Note: the PDK is modified. The flow below ran on ASAP7 with modified .lib files, in which the cells' delays, pin capacitances and power were randomly rescaled. The results are therefore not those of the original ASAP7. The other PDK files (.lef, .gds, wire RC) are unchanged.

**config.mk**
```make
export PLATFORM = asap7
export DESIGN_NAME = sipo_deser4
export DESIGN_NICKNAME = d
export VERILOG_FILES = /design/src/rtl/sipo_deser4_pkg.sv /design/src/rtl/sipo_shift_reg.sv /design/src/rtl/sipo_deser4.sv
export SDC_FILE = /design/constraint.sdc
export NUM_CORES = 1
export LEC_CHECK = 0
export ABC_AREA = 1
export BUFFER_PORTS_ARGS = -buffer_cell BUFx4_ASAP7_75t_R
export CAP_MARGIN = 30
export CORE_MARGIN = 1
export CORE_UTILIZATION = 49
export CORNER = TC
export CTS_CLUSTER_SIZE = 16
export DETAILED_ROUTE_END_ITERATION = 12
export PLACE_DENSITY_LB_ADDON = 0.08
export SLEW_MARGIN = 20
export SYNTH_ARGS = -nofsm -noshare
export SYNTH_HDL_FRONTEND = slang
export SYNTH_SLANG_ARGS = --single-unit
export TC_NLDM_LIB_FILES = /design/modified/asap7sc7p5t_AO_RVT_TT_nldm_211120.lib /design/modified/asap7sc7p5t_INVBUF_RVT_TT_nldm_220122.lib /design/modified/asap7sc7p5t_OA_RVT_TT_nldm_211120.lib /design/modified/asap7sc7p5t_SIMPLE_RVT_TT_nldm_211120.lib /design/modified/asap7sc7p5t_SEQ_RVT_TT_nldm_220123.lib
```
**constraint.sdc**
```tcl
# times in ps, capacitances in fF
create_clock -name clk -period 235 [get_ports clk]
set_input_delay 11.75 -clock clk [delete_from_list [all_inputs] [get_ports clk]]
set_output_delay 11.75 -clock clk [all_outputs]
set_load 0.5 [all_outputs]
```
**src/rtl/sipo_deser4_pkg.sv**
```systemverilog
// sipo_deser4_pkg: shared FSM encoding and width limits for the serial deserialiser
package sipo_deser4_pkg;

    typedef enum logic {
        ST_IDLE  = 1'b0,
        ST_SHIFT = 1'b1
    } state_t;

    localparam int MIN_WIDTH = 2;
    localparam int MAX_WIDTH = 16;

    function automatic bit width_ok(input int w);
        return (w >= MIN_WIDTH) && (w <= MAX_WIDTH);
    endfunction

endpackage

```
**src/rtl/sipo_shift_reg.sv**
```systemverilog
// sipo_shift_reg: serial-in shift register; MSB_FIRST only picks the shift direction
module sipo_shift_reg #(
    parameter int WIDTH     = 4,
    parameter bit MSB_FIRST = 1'b1
) (
    input  logic             clk,
    input  logic             rst_n,
    input  logic             load_first,
    input  logic             shift_en,
    input  logic             din,
    output logic [WIDTH-1:0] q
);

    logic [WIDTH-1:0] shifted;
    logic [WIDTH-1:0] seeded;

    // Next value when shifting in one more bit, and when starting a fresh frame
    always_comb begin
        shifted = MSB_FIRST ? {q[WIDTH-2:0], din} : {din, q[WIDTH-1:1]};
        seeded  = MSB_FIRST ? {{(WIDTH-1){1'b0}}, din} : {din, {(WIDTH-1){1'b0}}};
    end

    // A frame start wipes any partial word before inserting its first bit
    always_ff @(posedge clk or negedge rst_n) begin
        if (!rst_n)
            q <= '0;
        else if (load_first)
            q <= seeded;
        else if (shift_en)
            q <= shifted;
    end

endmodule

```
**src/rtl/sipo_deser4.sv**
```systemverilog
// sipo_deser4: framed serial-to-parallel receiver with a single-entry valid/ready output
module sipo_deser4
    import sipo_deser4_pkg::*;
#(
    parameter int WIDTH     = 4,
    parameter bit MSB_FIRST = 1'b1
) (
    input  logic             clk,
    input  logic             rst_n,
    input  logic             s_valid,
    input  logic             s_bit,
    input  logic             s_first,
    output logic [WIDTH-1:0] p_data,
    output logic             p_valid,
    input  logic             p_ready,
    output logic             busy,
    output logic             overrun,
    output logic             frame_err,
    input  logic             clr_err
);

    localparam int CW = $clog2(WIDTH + 1);

    if (!width_ok(WIDTH)) begin : g_bad_width
        $error("sipo_deser4: WIDTH must be within 2..16");
    end

    state_t           state;
    logic [CW-1:0]    count;
    logic [WIDTH-1:0] q;
    logic [WIDTH-1:0] word;
    logic             start;
    logic             shift;
    logic             done;
    logic             accept;
    logic             pop;

    sipo_shift_reg #(.WIDTH(WIDTH), .MSB_FIRST(MSB_FIRST)) u_shift (
        .clk        (clk),
        .rst_n      (rst_n),
        .load_first (start),
        .shift_en   (shift),
        .din        (s_bit),
        .q          (q)
    );

    // The word completed this cycle is the shift register's next value, so it can be captured on the same edge
    always_comb begin
        start  = s_valid & s_first;
        shift  = s_valid & ~s_first & (state == ST_SHIFT);
        done   = shift & (count == CW'(WIDTH - 1));
        pop    = p_valid & p_ready;
        accept = ~p_valid | p_ready;
        word   = MSB_FIRST ? {q[WIDTH-2:0], s_bit} : {s_bit, q[WIDTH-1:1]};
        busy   = (state == ST_SHIFT);
    end

    // Frame FSM, bit counter, holding register and sticky flags; a flag being set beats clr_err
    always_ff @(posedge clk or negedge rst_n) begin
        if (!rst_n) begin
            state     <= ST_IDLE;
            count     <= '0;
            p_data    <= '0;
            p_valid   <= 1'b0;
            overrun   <= 1'b0;
            frame_err <= 1'b0;
        end else begin
            if (start) begin
                state <= ST_SHIFT;
                count <= CW'(1);
            end else if (shift) begin
                state <= done ? ST_IDLE : ST_SHIFT;
                count <= done ? '0 : count + 1'b1;
            end
            if (done && accept) begin
                p_data  <= word;
                p_valid <= 1'b1;
            end else if (pop) begin
                p_valid <= 1'b0;
            end
            overrun   <= (done & ~accept) | (overrun & ~clr_err);
            frame_err <= (start & (state == ST_SHIFT)) | (frame_err & ~clr_err);
        end
    end

endmodule

```
**asap7_excerpts/config.mk**
```make
# Excerpt of asap7/config.mk
# The design's config.mk overrides what is set with ?=.
export DONT_USE_CELLS          = *x1p*_ASAP7* *xp*_ASAP7*
export DONT_USE_CELLS          += SDF* ICG*
export IO_PLACER_H             ?= M4
export IO_PLACER_V             ?= M5
export PLACE_DENSITY ?= 0.60
export MIN_ROUTING_LAYER       ?= M2
export MIN_CLK_ROUTING_LAYER   ?= M4
export MAX_ROUTING_LAYER       ?= M7
```
**asap7_excerpts/tech.lef**
```lef
# Excerpt of asap7/lef/asap7_tech_1x_201209.lef
LAYER M1
  TYPE ROUTING ;
  DIRECTION VERTICAL ;
  PITCH 0.036 ;
  WIDTH 0.018 ;
END M1
LAYER M2
  TYPE ROUTING ;
  DIRECTION HORIZONTAL ;
  WIDTH 0.018 ;
  PITCH 0.045 0.036 ;
END M2
LAYER M3
  TYPE ROUTING ;
  DIRECTION VERTICAL ;
  PITCH 0.036 ;
  WIDTH 0.018 ;
END M3
LAYER M4
  TYPE ROUTING ;
  DIRECTION HORIZONTAL ;
  PITCH 0.048 ;
  WIDTH 0.024 ;
END M4
LAYER M5
  TYPE ROUTING ;
  DIRECTION VERTICAL ;
  PITCH 0.048 ;
  WIDTH 0.024 ;
END M5
LAYER M6
  TYPE ROUTING ;
  DIRECTION HORIZONTAL ;
  PITCH 0.064 ;
  WIDTH 0.032 ;
END M6
LAYER M7
  TYPE ROUTING ;
  DIRECTION VERTICAL ;
  PITCH 0.064 ;
  WIDTH 0.032 ;
  TYPE ROUTING ;
  DIRECTION VERTICAL ;
END M7
# Excerpt of asap7/lef/asap7sc7p5t_28_R_1x_220121a.lef
SITE asap7sc7p5t
  CLASS CORE ;
  SIZE 0.054 BY 0.270 ;
END asap7sc7p5t
```
**asap7_excerpts/setRC.tcl**
```tcl
# Excerpt of asap7/setRC.tcl
# Resistance in kohm and capacitance in fF, per um of wire. Final timing uses extracted values instead.
set_layer_rc -layer M2 -resistance 4.62311E-02 -capacitance 1.84542E-01
set_layer_rc -layer M3 -resistance 3.63251E-02 -capacitance 1.53955E-01
set_layer_rc -layer M4 -resistance 2.03083E-02 -capacitance 1.89434E-01
set_layer_rc -layer M5 -resistance 1.93005E-02 -capacitance 1.71593E-01
set_layer_rc -layer M6 -resistance 1.18619E-02 -capacitance 1.76146E-01
set_layer_rc -layer M7 -resistance 1.25311E-02 -capacitance 1.47030E-01
set_wire_rc -signal -resistance 3.23151E-02 -capacitance 1.73323E-01
set_wire_rc -clock -resistance 5.13971E-02 -capacitance 1.44549E-01
```
**asap7_excerpts/modified/cells.lib**
```liberty
/* modified .lib: these are not the original PDK's values */
/* An excerpt, not the whole library; the values are the modified ones that the flow read. Cells:
   for some kinds of gate, the type with the most total area after synthesis of the first run. It
   also covers part of the worst setup path after layout of the first run. Delay tables are given
   for some arcs of that path, cut to the rows and columns near its slews and loads. Further tables
   are examples, with their first few index points only. Units and nominal conditions, the same in
   each file, are given once. Other cells, attributes and tables are omitted. */
/* /design/modified/asap7sc7p5t_AO_RVT_TT_nldm_211120.lib (modified) */
library (asap7sc7p5t_AO_RVT_TT_nldm_211120) {
  delay_model : table_lookup;
  capacitive_load_unit (1,ff);
  leakage_power_unit : "1pW";
  time_unit : "1ps";
  voltage_unit : "1V";
  nom_voltage : 0.7;
  lu_table_template (delay_template_7x7_x1) {
    variable_1 : input_net_transition;
    variable_2 : total_output_net_capacitance;
  }
  cell (AO22x1_ASAP7_75t_R) {
    area : 0.13122;
    leakage_power () {
      value : 195.221;
    }
    pin (Y) {
      direction : output;
      function : "(A1 * A2) + (B1 * B2)";
      max_capacitance : 46.08;
      timing () {
        related_pin : "A1";
        timing_sense : positive_unate;
        timing_type : combinational;
        cell_rise (delay_template_7x7_x1) {
          index_1 ("5, 10, 20");
          index_2 ("0.72, 1.44");
          values ( \
            "28.4958, 33.362", \
            "30.1011, 34.9637", \
            "33.2309, 38.0824" \
          );
        }
      }
    }
    pin (A1) {
      direction : input;
      capacitance : 0.328492;
    }
    pin (A2) {
      direction : input;
      capacitance : 0.359547;
    }
    pin (B1) {
      direction : input;
      capacitance : 0.3493;
    }
    pin (B2) {
      direction : input;
      capacitance : 0.372629;
    }
  }
}
/* /design/modified/asap7sc7p5t_INVBUF_RVT_TT_nldm_220122.lib (modified) */
library (asap7sc7p5t_INVBUF_RVT_TT_nldm_211120) {
  lu_table_template (delay_template_7x7_x1) {
    variable_1 : input_net_transition;
    variable_2 : total_output_net_capacitance;
  }
  power_lut_template (power_template_7x7_x1) {
    variable_1 : input_transition_time;
    variable_2 : total_output_net_capacitance;
  }
  cell (INVx1_ASAP7_75t_R) {
    area : 0.04374;
    leakage_power () {
      value : 50.1356;
    }
    pin (Y) {
      direction : output;
      function : "!A";
      max_capacitance : 46.08;
      internal_power () {
        related_pin : "A";
        rise_power (power_template_7x7_x1) {
          index_1 ("5, 10");
          index_2 ("0.72, 1.44, 2.88");
          values ( \
            "0.0802402, 0.0823396, 0.083758", \
            "0.0767164, 0.0786971, 0.0793036" \
          );
        }
      }
    }
    pin (A) {
      direction : input;
      capacitance : 0.570334;
    }
  }
  cell (INVx3_ASAP7_75t_R) {
    area : 0.0729;
    pin (Y) {
      direction : output;
      function : "!A";
      max_capacitance : 92.16;
      timing () {
        related_pin : "A";
        timing_sense : negative_unate;
        timing_type : combinational;
        cell_fall (delay_template_7x7_x1) {
          index_1 ("20, 40, 80, 160");
          index_2 ("2.88, 5.76");
          values ( \
            "16.5916, 22.6052", \
            "21.9284, 30.1851", \
            "28.8784, 40.3637", \
            "37.6411, 53.5035" \
          );
        }
      }
    }
    pin (A) {
      direction : input;
      capacitance : 1.62551;
    }
  }
}
/* /design/modified/asap7sc7p5t_OA_RVT_TT_nldm_211120.lib (modified) */
library (asap7sc7p5t_OA_RVT_TT_nldm_211120) {
  lu_table_template (delay_template_7x7_x1) {
    variable_1 : input_net_transition;
    variable_2 : total_output_net_capacitance;
  }
  cell (OAI22x1_ASAP7_75t_R) {
    area : 0.1458;
    leakage_power () {
      value : 191.779;
    }
    pin (Y) {
      direction : output;
      function : "(!A1 * !A2) + (!B1 * !B2)";
      max_capacitance : 46.08;
      timing () {
        related_pin : "A1";
        timing_sense : negative_unate;
        timing_type : combinational;
        cell_rise (delay_template_7x7_x1) {
          index_1 ("5, 10, 20");
          index_2 ("0.72, 1.44, 2.88");
          values ( \
            "17.3445, 22.3097, 32.0045", \
            "19.4369, 24.417, 34.1909", \
            "23.2724, 28.7073, 38.5358" \
          );
        }
      }
    }
    pin (A1) {
      direction : input;
      capacitance : 0.899027;
    }
    pin (A2) {
      direction : input;
      capacitance : 1.01489;
    }
    pin (B1) {
      direction : input;
      capacitance : 0.822148;
    }
    pin (B2) {
      direction : input;
      capacitance : 0.942304;
    }
  }
}
/* /design/modified/asap7sc7p5t_SIMPLE_RVT_TT_nldm_211120.lib (modified) */
library (asap7sc7p5t_SIMPLE_RVT_TT_nldm_211120) {
  lu_table_template (delay_template_7x7_x1) {
    variable_1 : input_net_transition;
    variable_2 : total_output_net_capacitance;
  }
  power_lut_template (power_template_7x7_x1) {
    variable_1 : input_transition_time;
    variable_2 : total_output_net_capacitance;
  }
  cell (NAND2x1_ASAP7_75t_R) {
    area : 0.08748;
    leakage_power () {
      value : 93.9726;
    }
    pin (Y) {
      direction : output;
      function : "(!A) + (!B)";
      max_capacitance : 46.08;
      timing () {
        related_pin : "B";
        timing_sense : negative_unate;
        timing_type : combinational;
        cell_fall (delay_template_7x7_x1) {
          index_1 ("20, 40");
          index_2 ("0.72, 1.44");
          values ( \
            "12.0546, 15.4684", \
            "15.2264, 19.9411" \
          );
        }
      }
      internal_power () {
        related_pin : "B";
        rise_power (power_template_7x7_x1) {
          index_1 ("5, 10");
          index_2 ("0.72, 1.44, 2.88");
          values ( \
            "0.143482, 0.14919, 0.153813", \
            "0.137838, 0.142309, 0.147482" \
          );
        }
      }
    }
    pin (A) {
      direction : input;
      capacitance : 0.772343;
    }
    pin (B) {
      direction : input;
      capacitance : 0.772458;
    }
  }
  cell (NAND3x2_ASAP7_75t_R) {
    area : 0.2916;
    pin (Y) {
      direction : output;
      function : "(!A) + (!B) + (!C)";
      max_capacitance : 92.16;
      timing () {
        related_pin : "B";
        timing_sense : negative_unate;
        timing_type : combinational;
        cell_rise (delay_template_7x7_x1) {
          index_1 ("10, 20, 40");
          index_2 ("2.88, 5.76");
          values ( \
            "20.3931, 27.4461", \
            "24.6592, 31.6422", \
            "32.7681, 40.4478" \
          );
        }
      }
    }
    pin (A) {
      direction : input;
      capacitance : 2.0622;
    }
    pin (B) {
      direction : input;
      capacitance : 2.01581;
    }
    pin (C) {
      direction : input;
      capacitance : 1.86004;
    }
  }
  cell (NOR2x1_ASAP7_75t_R) {
    area : 0.08748;
    leakage_power () {
      value : 153.457;
    }
    pin (Y) {
      direction : output;
      function : "(!A * !B)";
      max_capacitance : 46.08;
      timing () {
        related_pin : "A";
        timing_sense : negative_unate;
        timing_type : combinational;
        cell_rise (delay_template_7x7_x1) {
          index_1 ("5, 10");
          index_2 ("0.72, 1.44, 2.88");
          values ( \
            "14.6239, 19.0447, 27.7537", \
            "16.9931, 21.4488, 30.2031" \
          );
        }
      }
    }
    pin (A) {
      direction : input;
      capacitance : 1.09148;
    }
    pin (B) {
      direction : input;
      capacitance : 1.10873;
    }
  }
  cell (TIEHIx1_ASAP7_75t_R) {
    area : 0.04374;
    leakage_power () {
      value : 0.938211;
    }
    pin (H) {
      direction : output;
      function : "1";
    }
  }
  cell (XOR2x2_ASAP7_75t_R) {
    area : 0.16038;
    leakage_power () {
      value : 251.26;
    }
    pin (Y) {
      direction : output;
      function : "(A * !B) + (!A * B)";
      max_capacitance : 92.16;
      timing () {
        related_pin : "A";
        timing_sense : positive_unate;
        timing_type : combinational;
        when : "!B";
        cell_rise (delay_template_7x7_x1) {
          index_1 ("5, 10");
          index_2 ("1.44, 2.88");
          values ( \
            "36.7317, 42.9613", \
            "38.6553, 44.8806" \
          );
        }
      }
    }
    pin (A) {
      direction : input;
      capacitance : 0.718253;
    }
    pin (B) {
      direction : input;
      capacitance : 0.758184;
    }
  }
}
/* /design/modified/asap7sc7p5t_SEQ_RVT_TT_nldm_220123.lib (modified) */
library (asap7sc7p5t_SEQ_RVT_TT_nldm_220123) {
  lu_table_template (delay_template_7x7) {
    variable_1 : input_net_transition;
    variable_2 : total_output_net_capacitance;
  }
  power_lut_template (passive_power_template_7x1) {
    variable_1 : input_transition_time;
  }
  cell (DFFASRHQNx1_ASAP7_75t_R) {
    area : 0.37908;
    leakage_power () {
      value : 582.881;
    }
    pin (QN) {
      direction : output;
      function : "IQN";
      max_capacitance : 46.08;
      timing () {
        related_pin : "CLK";
        timing_sense : non_unate;
        timing_type : rising_edge;
        cell_rise (delay_template_7x7) {
          index_1 ("10, 20, 40, 80");
          index_2 ("0.72, 1.44, 2.88");
          values ( \
            "69.444, 76.2362, 87.4168", \
            "73.8396, 80.6545, 91.823", \
            "81.1482, 87.9423, 99.1251", \
            "91.4897, 98.2945, 109.477" \
          );
        }
      }
    }
    pin (CLK) {
      direction : input;
      capacitance : 0.453641;
      internal_power () {
        when : "(!D * !RESETN * !SETN * !QN)";
        rise_power (passive_power_template_7x1) {
          index_1 ("5, 10, 20");
          values ( \
            "0.18157, 0.179593, 0.176275" \
          );
        }
      }
    }
    pin (D) {
      direction : input;
      capacitance : 0.550445;
    }
    pin (RESETN) {
      direction : input;
      capacitance : 0.724994;
    }
    pin (SETN) {
      direction : input;
      capacitance : 1.05786;
    }
    ff (IQN,IQNN) {
      clear : "!SETN";
      clocked_on : "CLK";
      next_state : "!D";
      preset : "!RESETN";
    }
  }
}
```
(results with the modified .lib)
=== The excerpt's cells in the synthesized netlist of the first run ===
{| class="wikitable"
|+ Cells by type
! cell !! number !! area of all instances (um^2)
|-
| DFFASRHQNx1 || 14 || 5.307
|-
| NAND2x1 || 11 || 0.962
|-
| NAND3x2 || 3 || 0.875
|-
| INVx1 || 13 || 0.569
|-
| AO22x1 || 3 || 0.394
|-
| NOR2x1 || 3 || 0.262
|-
| XOR2x2 || 1 || 0.160
|-
| OAI22x1 || 1 || 0.146
|-
| TIEHIx1 || 1 || 0.044
|-
| types not in the excerpt (11) || 19 || 2.129
|-
| all cells || 69 || 10.848
|}

=== Slew, load and delay along the final worst setup path of the first run ===
Loads are pin plus wire capacitance. Wire resistance can move a delay away from a plain table lookup.

* Kind: reg-to-reg
* Clock arrival at the launching flip-flop: 42.2 ps

{| class="wikitable"
|+ Arc by arc
! cell !! arc !! edges !! wire delay to the input (ps) !! input transition (ps) !! load (fF) !! arc delay (ps)
|-
| DFFASRHQNx1 || CLK->QN || rise->rise || 0.0 || 25.5 || 1.71 || 84.7
|-
| INVx2 || A->Y || rise->fall || 0.1 || 37.8 || 2.62 || 24.0
|-
| NAND3x2 || B->Y || fall->rise || 0.3 || 27.1 || 3.70 || 29.5
|-
| INVx3 || A->Y || rise->fall || 0.1 || 42.4 || 2.95 || 22.5
|-
| NAND3x2 || B->Y || fall->rise || 0.2 || 24.8 || 3.57 || 28.2
|-
| NAND2x1 || B->Y || rise->fall || 0.3 || 35.0 || 0.85 || 15.2
|-
| NAND2x1 || B->Y || fall->rise || 0.1 || 17.1 || 0.82 || 15.2
|}

* Arrival time: 262.5 ps
* Required time: 255.6 ps
* Slack: -6.8 ps

(results with the modified .lib)
==> results of run 1 <==
==> layout by cell type, fill, tap and decap left out, drive strengths merged <==
cell,n
BUF,35
INV,19
DFFASRHQN,14
TIEHI,14
NAND2,12
NAND3,7
NOR2,4
AO21,4
AO22,3
OAI22,1
AOI211,1
OAI21,1
OA21,1
XOR2,1
==> worst max-delay path, delay by kind of cell, from the launching register on <==
family        cells  cell delay (ps)
flops             1               85
buf+inv           2               46
simple gates      4               88
==> cells by family after synthesis <==
group	Yosys count	synth area share
and+or+nand+nor	23	0.280
xor gates and xnor gates	1	0.0148
DFF	14	0.489
buffers and inverters	19	0.0927
AOI/OAI and AO/OA	11	0.120
other	1	0.00403
==> path summary, 6_finish.rpt <==
| path | from | endpoint | slack (ps) | cells past startpoint |
|---|---|---|---|---|
| min | s_first | frame_err | 4 | 3 |
| max | count[0] | p_data[1] | -7 | 6 |
| min reg2reg | frame_err | frame_err | 79 | 1 |
| max in group asynchronous | rst_n | count[2] | 200 | 4 |
| min in group asynchronous | rst_n | u_shift.q[1] | 12 | 4 |
| max reg2reg | count[0] | p_data[1] | -7 | 6 |
==> layout make-up <==
class / instances / area (sq um)
clock buffers: 4 / 0.423
flip-flops and latches: 14 / 5.31
multi-input cells: 35 / 4.58
inverters: 19 / 1.02
well taps: 34 / 0.991
tie cells: 14 / 0.612
repair buffers: 31 / 2.95
fillers: 102 / 5.44
==> where the power goes <==
group | internal [mW] | switching [mW]
Clock | 0.0228 | 0.0217
Sequential | 0.0604 | 0.00864
Combinational | 0.0600 | 0.0631
Total | 0.143 | 0.0935
==> state kept, by name (all words and copies together) (netlist names) <==
register   count
busy           1
count          3
frame_err      1
overrun        1
p_data         4
p_valid        1
u_shift.q      3
==> per-layer routing <==
metal | share of wire | up-vias | GRT usage
M1 | - | 288 | -
M2 | 0.37 | 360 | 0.110
M3 | 0.48 | 32 | 0.103
M4 | 0.083 | 12 | 0.0224
M5 | 0.051 | 0 | 0.0259
M6 | 0 | 0 | 0
M7 | 0 | - | 0
==> what timing repair did <==
item                       4_1_cts  5_1_grt
hold endpoints to repair        16        0
resized for setup                3        2
setup endpoints to repair        8       12
setup buffers                    1        1
hold buffers                     6        0
pin swaps                        3        5
==> results.cfg, run 1 <==
[run_status]
outcome = finished with violations
violations = setup timing

[logic_synthesis]
synth_warnings = 1
syn_inst = 69
synth_flop_cell = DFFASRHQNx1
synth_cell_type_count = 20
synth.most_common_cell = DFFASRHQNx1
synth_area_leader_cell = DFFASRHQNx1
syn_area_sq_um = 10.8
postSynth.asyncResetShare = 1.00
synth_area_leaders = DFFASRHQNx1 (49%), NAND2x1 (8.9%), NAND3x2 (8.1%), NAND3x1 (5.9%), INVx1 (5.2%)
yosysTopAreaCellShare = 0.489
synthTopCellsByCount = DFFASRHQNx1 (14), INVx1 (13), NAND2x1 (11), INVx2 (4), NAND3x1 (4)
seq_area_frac_synth = 0.489
syn_avg_cell_area_sq_um = 0.157
ys_seq_elements = 14

[power]
p_leak_nw = 15.9
power_mw = 0.237
vdd_ir_drop_max_mv = 5.98
p_per_area_mw_per_mm2 = 14900

[detailed_routing]
wl_m2_microns = 58
drcViolationCount = 0
vias_per_cell = 4.58
vias = 692
dr_wl_m3_microns = 76
detail-route-antenna-nets = 0
drt_iter0_markers = 3
wl_per_cell_microns = 1.04
drt-total-wl_microns = 157
m4_length_microns = 13
first_pass_iters = 2

[global_route]
grt_max_degree = 15
grt_overflow_total = 0
grtUsageTotal = 0.0530
grt_pass1_vias = 711
grt_pass1_wl_microns = 286

[die]
io_pins = 15
start_util = 0.509
dieWidth_microns = 6.71
dieArea_sq_um = 45.0
rows = 17
core_area_sq_um = 21.3
die_h_microns = 6.71

[placed_design]
dp.cells = 139
port_buffers = 14
gp_congestion = 0.473
dpl_worst_slack_ps = -11.4
placed_area_sq_um = 14.7
hpwl_microns = 126

[worst_setup_path]
cp_cell_sequence = INVx2, NAND3x2, INVx3, NAND3x2, NAND2x1, NAND2x1
critPathCaptureType = flop
crit_fanout = 4
critPathKind = flop to flop
crit_required_ps = 256
max_stage_delay_ps = 85
critPathArrivalTime_ps = 262
critPathSlowestCell = DFFASRHQNx1
crit_path_start_kind = flop

[sta]
hold_viol_final = 0
maxSlewHeadroom = 0.756
finalCritPeriodShare = 1.03
whs_ps = 3.95
drv_slew = 0
fmax_mhz = 4140
finClkSkew_ps = 3.11
tightestPinTransition_ps = 78.2
rsz0062_at_grt = true
setup_viol = 6
layout_setup_ws_ps = -6.83
fin_crit_ps = 242
setup_tns_ps = -30.5

[final_layout]
fin_area_sq_um = 15.9
syn_to_final_growth_pct = 46.4
drive_above_1_share = 0.444
finalNonFillerCells = 151
fin_util = 0.745
nets = 125
antenna_cells = 0

[job]
max-cap-violations = 0

[clock_network]
cts_tree = done
clockRootBuffer = BUFx2
clock_latency_ps = 43
numClockSinks = 14
cts_made_buffers = 3
path_clk_slew_ps = 25
cts_max_level = 1
cts_max_path_buffers = 2

[min_path]
hold_class = input pin to flop
(Power assumes the default switching activity.)
==> run 2: changes to the inputs <==
--- a/config.mk
+++ b/config.mk
@@ -14,6 +14,7 @@
 export CTS_CLUSTER_SIZE = 16
 export DETAILED_ROUTE_END_ITERATION = 12
 export PLACE_DENSITY_LB_ADDON = 0.08
+export SKIP_CTS_REPAIR_TIMING = 1
 export SLEW_MARGIN = 20
 export SYNTH_ARGS = -nofsm -noshare
 export SYNTH_HDL_FRONTEND = slang
(results with the modified .lib)
==> run 2 against run 1 <==
  * The flow still finishes with violations (setup timing)
  * Clock-buffer cell count is the same
  * Clock skew shrank 0.19 ps
  * Total power shrank 0.44%
  * Non-clock buffer count is 2 higher
  * Worst hold slack lost 0.24 ps
  * Combinational power is essentially flat
  * Via count up 3.0%
  * Core utilization increased by 0.41 points
  * Worst setup slack better by 0.56 ps
  * Sequential share of layout area down 0.18 points
  * Cell count grew 1.3%
  * Sequential power barely moved
  * Critical path type unchanged
  * Largest power group unchanged
  * Highest routed layer unchanged
==> results.cfg, run 2 (synthesis gave the netlist of run 1 again) <==
[power]
cellInternalPower_mw = 0.143
power_frac_seq = 0.293
p_leak_nw = 15.8
power_mw = 0.236
p_comb_frac = 0.518
vdd_ir_drop_max_mv = 5.98
clockPowerShare = 0.189
p_per_area_mw_per_mm2 = 14800
p_switching_mw = 0.0931
swShare = 0.395

[detailed_routing]
vias_per_cell = 4.66
wl_m2_microns = 60
detail-route-antenna-nets = 0
first_pass_iters = 2
wl_per_cell_microns = 1.04
dr_wl_m3_microns = 76
drt_iter0_markers = 4
drt-total-wl_microns = 159
drcViolationCount = 0
highest_layer = M5
m4_length_microns = 13
vias = 713

[sta]
fin_crit_ps = 241
maxSlewHeadroom = 0.805
finalCritPeriodShare = 1.03
layout_setup_ws_ps = -6.27
fmax_mhz = 4140
rsz0062_at_grt = true
tightestPinTransition_ps = 62.3
setup_viol = 5
finClkSkew_ps = 2.92
drv_slew = 0
whs_ps = 3.71
hold_viol_final = 0

[clock_network]
path_clk_slew_ps = 26
clockRootBuffer = BUFx2
numClockSinks = 14
clock_latency_ps = 43
cts_tree = done
cts_max_path_buffers = 2
cts_max_level = 1
cts_made_buffers = 3

[placed_design]
dp.cells = 139
hpwl_microns = 126
port_buffers = 14
gp_congestion = 0.473
placed_area_sq_um = 14.7

[die]
dieArea_sq_um = 45.0
start_util = 0.509
dieWidth_microns = 6.71
core_area_sq_um = 21.3
rows = 17
die_h_microns = 6.71
io_pins = 15

[worst_setup_path]
critPathSlowestCell = DFFASRHQNx1
crit_buf_inv = 3
crit_required_ps = 256
crit_fanout = 4
timing.rr.start = busy
cp_cell_sequence = BUFx3, INVx6, NAND3x2, INVx4, NAND3x2, NAND2x1, NAND2x1
critPathKind = flop to flop
max_stage_delay_ps = 74
critPathArrivalTime_ps = 262
critPathCaptureType = flop
r2r-end = p_data[1]
crit_path_start_kind = flop
path_delay_family = simple AND/OR/NAND/NOR gates
r2r.worst_path.cells = 7
reg2reg_setup_slack_ps = -6

[min_path]
min_from = s_first
hold_depth = 3
hold_class = input pin to flop
min_to = frame_err

[final_layout]
regMostFlops = p_data
ff_latch_area_sq_um = 5.31
drive_above_1_share = 0.437
antenna_cells = 0
multi_input_area_sq_um = 4.55
largest_reg_flops = 4
fin_util = 0.749
top_regs = p_data (4), count (3), u_shift.q (3)
layout_common_cells = DFFASRHQNx1 (14), TIEHIx1 (14), BUFx4 (14)
finalNonFillerCells = 153
fin_area_sq_um = 16.0
n_fill_cell = 101
syn_to_final_growth_pct = 47.2
nets = 127

[run_status]
outcome = finished with violations
violations = setup timing

[global_route]
grt_max_degree = 15
grt_overflow_total = 0
grt_pass1_vias = 677
grtUsageTotal = 0.0515
grt_pass1_wl_microns = 275

[job]
max-cap-violations = 0
## run 2: cell types whose count changed in the layout (fill, tap and decap cells not counted)
cell	change
AO22x1	+2
BUFx3	+3
BUFx6f	-1
AO22x2	-2
## run 2: how the worst max path moves through the flow
stage,startpoint,end,cells after the start,slack [ps]
finish,busy,p_data[1],7,-6
global route,busy,p_data[1],7,-18
CTS,count[1],p_data[1],6,-9
detailed placement,count[1],p_data[1],6,-11
global placement,busy,u_shift.q[0],4,-11
floorplan,count[0],p_data[0],6,-21
## run 2: through the flow
step                      setup TNS [ps]  setup WS [ps]
final                              -25.7          -6.27
after global routing                -124          -18.4
after CTS                          -52.1          -9.33
after detailed placement           -57.8          -11.4
after global placement             -47.1          -10.8
after floorplan                     -113          -20.9
## run 2: routing by layer
layer,track usage,vias up
M7,0,-
M6,0,0
M5,0.0259,0
M4,0.0224,12
M3,0.0959,34
M2,0.111,375
M1,-,292
## run 2: worst register-to-register path, stage by stage (launching register included)
cell and delay (ps):
DFFASRHQNx1 74, BUFx3 26, INVx6 13, NAND3x2 30
INVx4 20, NAND3x2 27, NAND2x1 16, NAND2x1 15
## run 2: cell type report
type                    count  share of cell area
clock buffers               4              0.0265
well taps                  34              0.0621
flip-flops and latches     14               0.332
repair buffers             33               0.192
multi-input cells          35               0.285
inverters                  19              0.0639
tie cells                  14              0.0384
## run 2: power groups by stage
| stage | sequential, mW | combinational, mW | clock [mW] |
|---|---|---|---|
| floorplan | 0.0753 | 0.0659 | 0 |
| global placement | 0.0701 | 0.117 | 0 |
| detailed placement | 0.0704 | 0.117 | 0 |
| CTS | 0.0691 | 0.118 | 0.0464 |
| global route | 0.0702 | 0.130 | 0.0485 |
| finish | 0.0690 | 0.122 | 0.0446 |
==> run 3: changes to the inputs <==
--- a/config.mk
+++ b/config.mk
@@ -14,6 +14,7 @@
 export CTS_CLUSTER_SIZE = 16
 export DETAILED_ROUTE_END_ITERATION = 12
 export PLACE_DENSITY_LB_ADDON = 0.08
+export SETUP_SLACK_MARGIN = 20.0
 export SKIP_CTS_REPAIR_TIMING = 1
 export SLEW_MARGIN = 20
 export SYNTH_ARGS = -nofsm -noshare
(results with the modified .lib)
==> run 3 against run 2 <==
  * The flow still finishes with violations (setup timing)
  * Combinational power up 11%
  * Clock-buffer cell count unchanged
  * Clock power barely moved
  * First-iteration DRC count decreased by 50%
  * Core utilization up 0.96 points
  * Final area grew 1.3%
  * Worst setup slack lost 5.0 ps
  * Sequential power is 0.7% higher
  * Flip-flop and latch count is the same
  * Die area stayed put
  * Largest power group unchanged
==> results.cfg, run 3 (synthesis gave the netlist of run 1 again) <==
[detailed_routing]
drt_iter0_markers = 2
drcViolationCount = 0
wl_per_cell_microns = 1.17
vias = 731
first_pass_iters = 2
detail-route-antenna-nets = 0
vias_per_cell = 4.75
drt-total-wl_microns = 180

[sta]
fmax_mhz = 4060
fin_crit_ps = 246
finalCritPeriodShare = 1.05
hold_viol_final = 0
finClkSkew_ps = 2.95
drv_slew = 0
setup_viol = 6
layout_setup_ws_ps = -11.2
whs_ps = 4.19
rsz0062_at_grt = true
tightestPinTransition_ps = 83.1
maxSlewHeadroom = 0.740

[global_route]
grtUsageTotal = 0.0553
grt_pass1_vias = 714
grt_max_degree = 15
grt_pass1_wl_microns = 300
grt_overflow_total = 0

[clock_network]
cts_max_level = 1
cts_made_buffers = 3
path_clk_slew_ps = 26
cts_max_path_buffers = 2
numClockSinks = 14
clock_latency_ps = 43
cts_tree = done
clockRootBuffer = BUFx2

[die]
rows = 17
core_area_sq_um = 21.3
dieArea_sq_um = 45.0
dieWidth_microns = 6.71
io_pins = 15
start_util = 0.509
die_h_microns = 6.71

[worst_setup_path]
crit_required_ps = 256
path_delay_family = compound AO/OA/AOI/OAI gates
critPathCaptureType = flop
crit_fanout = 6
reg2reg_setup_slack_ps = -11
crit_path_start_kind = flop
critPathSlowestCell = DFFASRHQNx1
critPathKind = flop to flop
crit_buf_inv = 2
cp_cell_sequence = BUFx3, INVx6, OAI21x1, OA21x2
critPathArrivalTime_ps = 267
max_stage_delay_ps = 75

[power]
power_mw = 0.251
p_leak_nw = 16.5
vdd_ir_drop_max_mv = 7.91
p_per_area_mw_per_mm2 = 15500

[final_layout]
drive_above_1_share = 0.458
antenna_cells = 0
largest_reg_flops = 4
layout_common_cells = DFFASRHQNx1 (14), TIEHIx1 (14), INVx1 (13), BUFx4 (13)
nets = 128
syn_to_final_growth_pct = 49.1
fin_area_sq_um = 16.2
regMostFlops = p_data
top_regs = p_data (4), count (3), u_shift.q (3)
n_fill_cell = 110

[min_path]
hold_class = input pin to flop

[run_status]
outcome = finished with violations
violations = setup timing

[placed_design]
placed_area_sq_um = 14.6
gp_congestion = 0.476
hpwl_microns = 141
port_buffers = 14

[job]
max-cap-violations = 0
## run 3: final cells by class
cell class | instances | area (sq um) | area share
flip-flops and latches | 14 | 5.31 | 0.328
repair buffers | 34 | 3.28 | 0.203
clock buffers | 4 | 0.423 | 0.0261
inverters | 19 | 1.02 | 0.0631
well taps | 34 | 0.991 | 0.0613
multi-input cells | 35 | 4.53 | 0.280
tie cells | 14 | 0.612 | 0.0379
## run 3: stage by stage
step | worst slack (ps) | cells | utilization | TNS (ps)
floorplan | -20.8 | 82 | - | -113
detailed placement | -16.8 | 138 | 0.683 | -82.5
CTS | -13.4 | 142 | 0.702 | -66.2
global route | -21.7 | 154 | 0.759 | -140
global placement | -11.4 | 138 | 0.683 | -50.3
finish | -11.2 | 154 | 0.759 | -56.9
## run 3: power breakdown
group / internal [mW] / switching [mW] / leakage, nW
combinational: 0.0696 / 0.0668 / 11.3
sequential: 0.0604 / 0.00904 / 4.57
clock: 0.0228 / 0.0219 / 0.588
total: 0.153 / 0.0978 / 16.5
## run 3: worst reg2reg max path, delay by kind of cell, from the launching register on
kind,cells,stage delay [ps]
compound gates,2,110
buf+inv,2,40
flops,1,75
## run 3: worst paths after layout
| path | cells after the start | startpoint | endpoint |
|---|---|---|---|
| min in group asynchronous | 4 | rst_n | p_data[3] |
| worst max register to register | 4 | busy | u_shift.q[0] |
| worst min-delay path | 3 | s_first | frame_err |
| worst max-delay path | 4 | busy | u_shift.q[0] |
| worst min register to register | 1 | frame_err | frame_err |
| max in group asynchronous | 4 | rst_n | count[0] |
## run 3: per-layer routing
layer / global-route usage / routed length (microns) / share of wire
M7: 0 / 0 / 0
M6: 0 / 0 / 0
M5: 0.0279 / 6 / 0.033
M4: 0.0224 / 18 / 0.10
M3: 0.111 / 95 / 0.53
M2: 0.112 / 60 / 0.33
